### src/rtl/shift_reg_burst.sv
// Parametrised shift register with single-step shifting in six modes and a
// self-timed burst engine that shifts a programmed number of positions.
module shift_reg_burst #(
  parameter int WIDTH = 8,
  parameter int CNT_W = $clog2(WIDTH) + 1
) (
  input  logic             clk,
  input  logic             areset_n,
  input  logic             load,
  input  logic [WIDTH-1:0] data,
  input  logic             ena,
  input  logic [2:0]       mode,
  input  logic             sin_l,
  input  logic             sin_r,
  input  logic             start,
  input  logic [CNT_W-1:0] amount,
  output logic [WIDTH-1:0] q,
  output logic             shout,
  output logic             busy,
  output logic             done
);

  typedef enum logic {
    IDLE  = 1'b0,
    BURST = 1'b1
  } state_t;

  state_t             state_q, state_d;
  logic [WIDTH-1:0]   q_q, q_d;
  logic               shout_q, shout_d;
  logic [CNT_W-1:0]   cnt_q, cnt_d;
  logic [2:0]         burstMode_q, burstMode_d;
  logic               done_q, done_d;

  logic [2:0]         shiftMode;
  logic [WIDTH-1:0]   shiftQ;
  logic               shiftOut;

  // A burst must keep the mode latched at start, even if the live mode moves.
  always_comb begin
    shiftMode = (state_q == BURST) ? burstMode_q : mode;
    shiftQ    = q_q;
    shiftOut  = shout_q;
    case (shiftMode)
      3'b001: begin
        shiftQ   = {sin_l, q_q[WIDTH-1:1]};
        shiftOut = q_q[0];
      end
      3'b010: begin
        shiftQ   = {q_q[WIDTH-2:0], sin_r};
        shiftOut = q_q[WIDTH-1];
      end
      3'b011: begin
        shiftQ   = {q_q[0], q_q[WIDTH-1:1]};
        shiftOut = q_q[0];
      end
      3'b100: begin
        shiftQ   = {q_q[WIDTH-2:0], q_q[WIDTH-1]};
        shiftOut = q_q[WIDTH-1];
      end
      3'b101: begin
        shiftQ   = {q_q[WIDTH-1], q_q[WIDTH-1:1]};
        shiftOut = q_q[0];
      end
      default: begin
        shiftQ   = q_q;
        shiftOut = shout_q;
      end
    endcase
  end

  always_comb begin
    state_d     = state_q;
    q_d         = q_q;
    shout_d     = shout_q;
    cnt_d       = cnt_q;
    burstMode_d = burstMode_q;
    done_d      = 1'b0;
    case (state_q)
      IDLE: begin
        if (load) begin
          q_d = data;
        end else if (start) begin
          burstMode_d = mode;
          cnt_d       = amount;
          if (amount != '0) state_d = BURST;
          else              done_d  = 1'b1;
        end else if (ena) begin
          q_d     = shiftQ;
          shout_d = shiftOut;
        end
      end
      BURST: begin
        // A load aborts the burst silently: no done pulse.
        if (load) begin
          q_d     = data;
          cnt_d   = '0;
          state_d = IDLE;
        end else begin
          q_d     = shiftQ;
          shout_d = shiftOut;
          cnt_d   = cnt_q - CNT_W'(1);
          if (cnt_q == CNT_W'(1)) begin
            state_d = IDLE;
            done_d  = 1'b1;
          end
        end
      end
      default: state_d = IDLE;
    endcase
  end

  always_ff @(posedge clk or negedge areset_n) begin
    if (!areset_n) begin
      state_q     <= IDLE;
      q_q         <= '0;
      shout_q     <= 1'b0;
      cnt_q       <= '0;
      burstMode_q <= 3'b000;
      done_q      <= 1'b0;
    end else begin
      state_q     <= state_d;
      q_q         <= q_d;
      shout_q     <= shout_d;
      cnt_q       <= cnt_d;
      burstMode_q <= burstMode_d;
      done_q      <= done_d;
    end
  end

  assign q     = q_q;
  assign shout = shout_q;
  assign busy  = (state_q == BURST);
  assign done  = done_q;

endmodule

### config.mk
export PLATFORM = ihp-sg13g2
export DESIGN_NAME = shift_reg_burst
export DESIGN_NICKNAME = d
export VERILOG_FILES = /design/src/rtl/shift_reg_burst.sv
export SDC_FILE = /design/constraint.sdc
export NUM_CORES = 1
export LEC_CHECK = 0
export ABC_CLOCK_PERIOD_IN_PS = 1900
export BUFFER_PORTS_ARGS = -buffer_cell sg13g2_buf_2
export CAP_MARGIN = 40
export CORE_MARGIN = 24
export CORE_UTILIZATION = 30
export CTS_CLUSTER_SIZE = 8
export DETAILED_ROUTE_END_ITERATION = 6
export SYNTH_ARGS = -nofsm -noshare
export SYNTH_HDL_FRONTEND = slang
export SYNTH_SLANG_ARGS = --single-unit
### constraint.sdc
create_clock -name clk -period 1.9 [get_ports clk]
set_clock_uncertainty 0.05 [all_clocks]
set_input_delay 0.19 -clock clk [delete_from_list [all_inputs] [get_ports clk]]
set_output_delay 0.19 -clock clk [all_outputs]
set_load 0.05 [all_outputs]
==> impl_results.md <==
- Final nets: 189
- Clock sink count: 18
- Ports: 33
- Synth Instances: 127
- Vias: 979
- Cells along the critical path: buf_1 > mux2_1 > a22oi_1 > and3_1 > and2_1 > a221oi_1
- Postcts setup bufs: 0
- Num CTS Buffers: 5
- Arr. time, crit path: 1.47 ns
- Cell Area, Placed: 2320 um2
- Share of post-route cells with drive strength above 1: 0.228
- Rel. slew slack: 0.917
- Die ar.: 17100 um2
- RD Place Congestion: 0.525
- Dominant cells by area after synthesis: dfrbpq_1 (43%), mux2_1 (13%), a22oi_1 (6.9%)
- Vias in the first global route: 1053
- Area Growth Syn to Fin: 17.5%
- Final hold viol count: 0
- Port Buffer Count: 32
- DR WL Metal4: 67 um
- Placed insts: 160
- Max stage delay on crit path: 0.26 ns
- Slew of the pin with the lowest slew margin: 0.209 ns
- Worst hold path startpoint: data[7]
- Max-fanout violation count: 0
- Tot Pwr: 1180 uW
- Reg2Reg Depth: 6
- Lkg Pwr: 0.269 uW
- CP Max Fanout: 8
- Peak VDD IR: 0.00484 V
- Htree depth: 2
- Post-CTS Resized: 0
- Core area: 6550 um2
- Final setup TNS: 0 ns
- Antenna fix cells: 0
- Worst-Skew Late Latency: 0.19 ns
- Class of the worst hold path: in -> reg
- Crit. End Element: flop
- Final Cell Area: 2400 um2
- Metal3 wire length: 2220 um
- Mapped Nets: 149
- Initial antenna violation count: 0
- Worst path slowest cell: dfrbpq_1
- CP required: 1.91 ns
- CTS tree: done
- Drt total wl: 4370 um
- Clock slew at reported path FFs: 0.04 ns
- Finished Layout Cells: 167
- Setup violators final: 0
- Chip height: 131 um
- Yosys cell types: 28
- Max Cap Viol: 0
- Synth warnings: 1
- Hold endpoint: q[7]
- RSZ-0062 raised after global routing: no
- First-pass GRT wire length: 6980 um
- Startpoint Class: flop
- Reg2reg setup slack: 0.45 ns
- #FFs+latches synth: 18
- Sequential Area: 882 um2
- Root buffer cell: buf_4
- # rows: 21
- Residual DRC: 0
- Die width: 131 um
- DRT Pass-1 Iters: 4
- Fmax: 688 MHz
- Synthesized area: 2050 um2
- Post-route ant nets: 0
- Tapcells: 0
- Largest net degree at the start of global routing: 9
- Setup CP Type: reg -> reg
- Share of the synthesized area in the top cell type: 0.431
- Reg-to-reg endpoint: q[0]
- Syn_area_per_cell: 16.1 um2
- Status: completed
- Number of vias per cell: 5.86
- Routed length per instance: 26.2 um
- Area of the multi-input gates: 1080 um2
- Post-synthesis sequential area ratio: 0.431
- Worst Hold Path Cells: 3
- Gr ovfl total: 0
- Period Utilization, post-route: 0.765
- Power Dens Cells: 491 nW/um2
- Post-synth top area cell: dfrbpq_1
- Filler cell count in the final layout: 433
- Hold WS: 0.125 ns
- Wl on Metal2: 2080 um
- Total GRT Usage: 0.0373
- Tmin final: 1.45 ns
- Final slew viol count: 0
- Detailed Route Iter0 Violations: 85
- Post-CTS Hold Buffers: 0
- Post-DP HPWL: 3540 um
- Max clock buf depth: 2
- Starting Density: 0.312
- Worst r2r src: busy
[Yosys cell counts]
cell type / count
or3_1: 1
and3_1: 1
and2_1: 2
a21oi_1: 3
mux2_1: 15
buf_8: 1
nand3b_1: 1
dfrbpq_1: 18
and4_1: 1
nand3_1: 1
buf_1: 3
nor3_1: 2
xnor2_1: 1
a21oi_2: 1
a22oi_1: 13
nand4_1: 1
inv_1: 5
nand2b_1: 4
nor2_1: 9
or2_1: 2
buf_4: 1
nand2_1: 18
a21o_1: 1
nor4_1: 2
o21ai_1: 8
xor2_1: 4
a221oi_1: 2
nor2b_1: 6
[power breakdown]
part / total (uW) / switching (uW) / internal, uW
Clock: 192 / 91.7 / 99.8
Combinational: 325 / 182 / 143
Sequential: 664 / 54.8 / 609
Total: 1180 / 329 / 851
[per-stage QoR]
stage / setup slack (ns) / utilization
after floorplan: 0.539 / -
after global placement: 0.513 / 0.354
after detailed placement: 0.469 / 0.354
after CTS: 0.456 / 0.367
after global routing: 0.355 / 0.367
final: 0.446 / 0.367
[how the worst max path moves through the flow]
stage / from / end / slack [ns] / depth (start not counted)
floorplan: busy / q[0] / 0.54 / 7
global placement: busy / q[0] / 0.51 / 6
detailed placement: busy / q[0] / 0.47 / 6
CTS: busy / q[0] / 0.46 / 6
global route: busy / q[0] / 0.35 / 6
finish: busy / q[0] / 0.45 / 6
[routing by layer]
metal	share of wire	GRT usage	vias up
Metal1	-	-	545
Metal2	0.48	0.0842	422
Metal3	0.51	0.0666	12
Metal4	0.015	0	0
Metal5	0	0	-
[critical path: cells and delay by family (launching register included)]
kind	cells	cell delay, ns
compound gates	2	0.20
mux	1	0.24
flops	1	0.26
buf+inv	1	0.19
simple gates	2	0.38
[cell usage in the layout, fill, tap and decap left out, drive strengths merged, types with 2 or more instances in the layout]
| master | synthesis | layout |
|---|---|---|
| a21oi | 4 | 4 |
| a22oi | 13 | 13 |
| nor3 | 2 | 2 |
| and2 | 2 | 2 |
| mux2 | 15 | 15 |
| xor2 | 4 | 4 |
| inv | 5 | 7 |
| dfrbpq | 18 | 18 |
| nand2b | 4 | 4 |
| o21ai | 8 | 8 |
| nor4 | 2 | 2 |
| or2 | 2 | 2 |
| a221oi | 2 | 2 |
| nor2 | 9 | 9 |
| nor2b | 6 | 6 |
| nand2 | 18 | 18 |
| buf | 5 | 43 |
[registers in the layout (all words and copies together) (netlist names)]
signal,cells
burstMode_q,3
shout,1
q,8
busy,1
done,1
cnt_q,4
[logic make-up after synthesis]
family,count (synthesis),synth area share
XOR/XNOR,5,0.0355
AND/OR/NAND/NOR,51,0.213
multiplexers,15,0.133
buffers and inverters,10,0.0426
AO/OA/AOI/OAI,28,0.145
flip-flops,18,0.431
[cell type report]
class,count,share of cell area
clock buffers,5,0.0302
repair buffers,38,0.139
multi-input cells,99,0.448
clock inverters,2,0.00453
flip-flops and latches,18,0.367
inverters,5,0.0113
(Power assumes the default switching activity.)
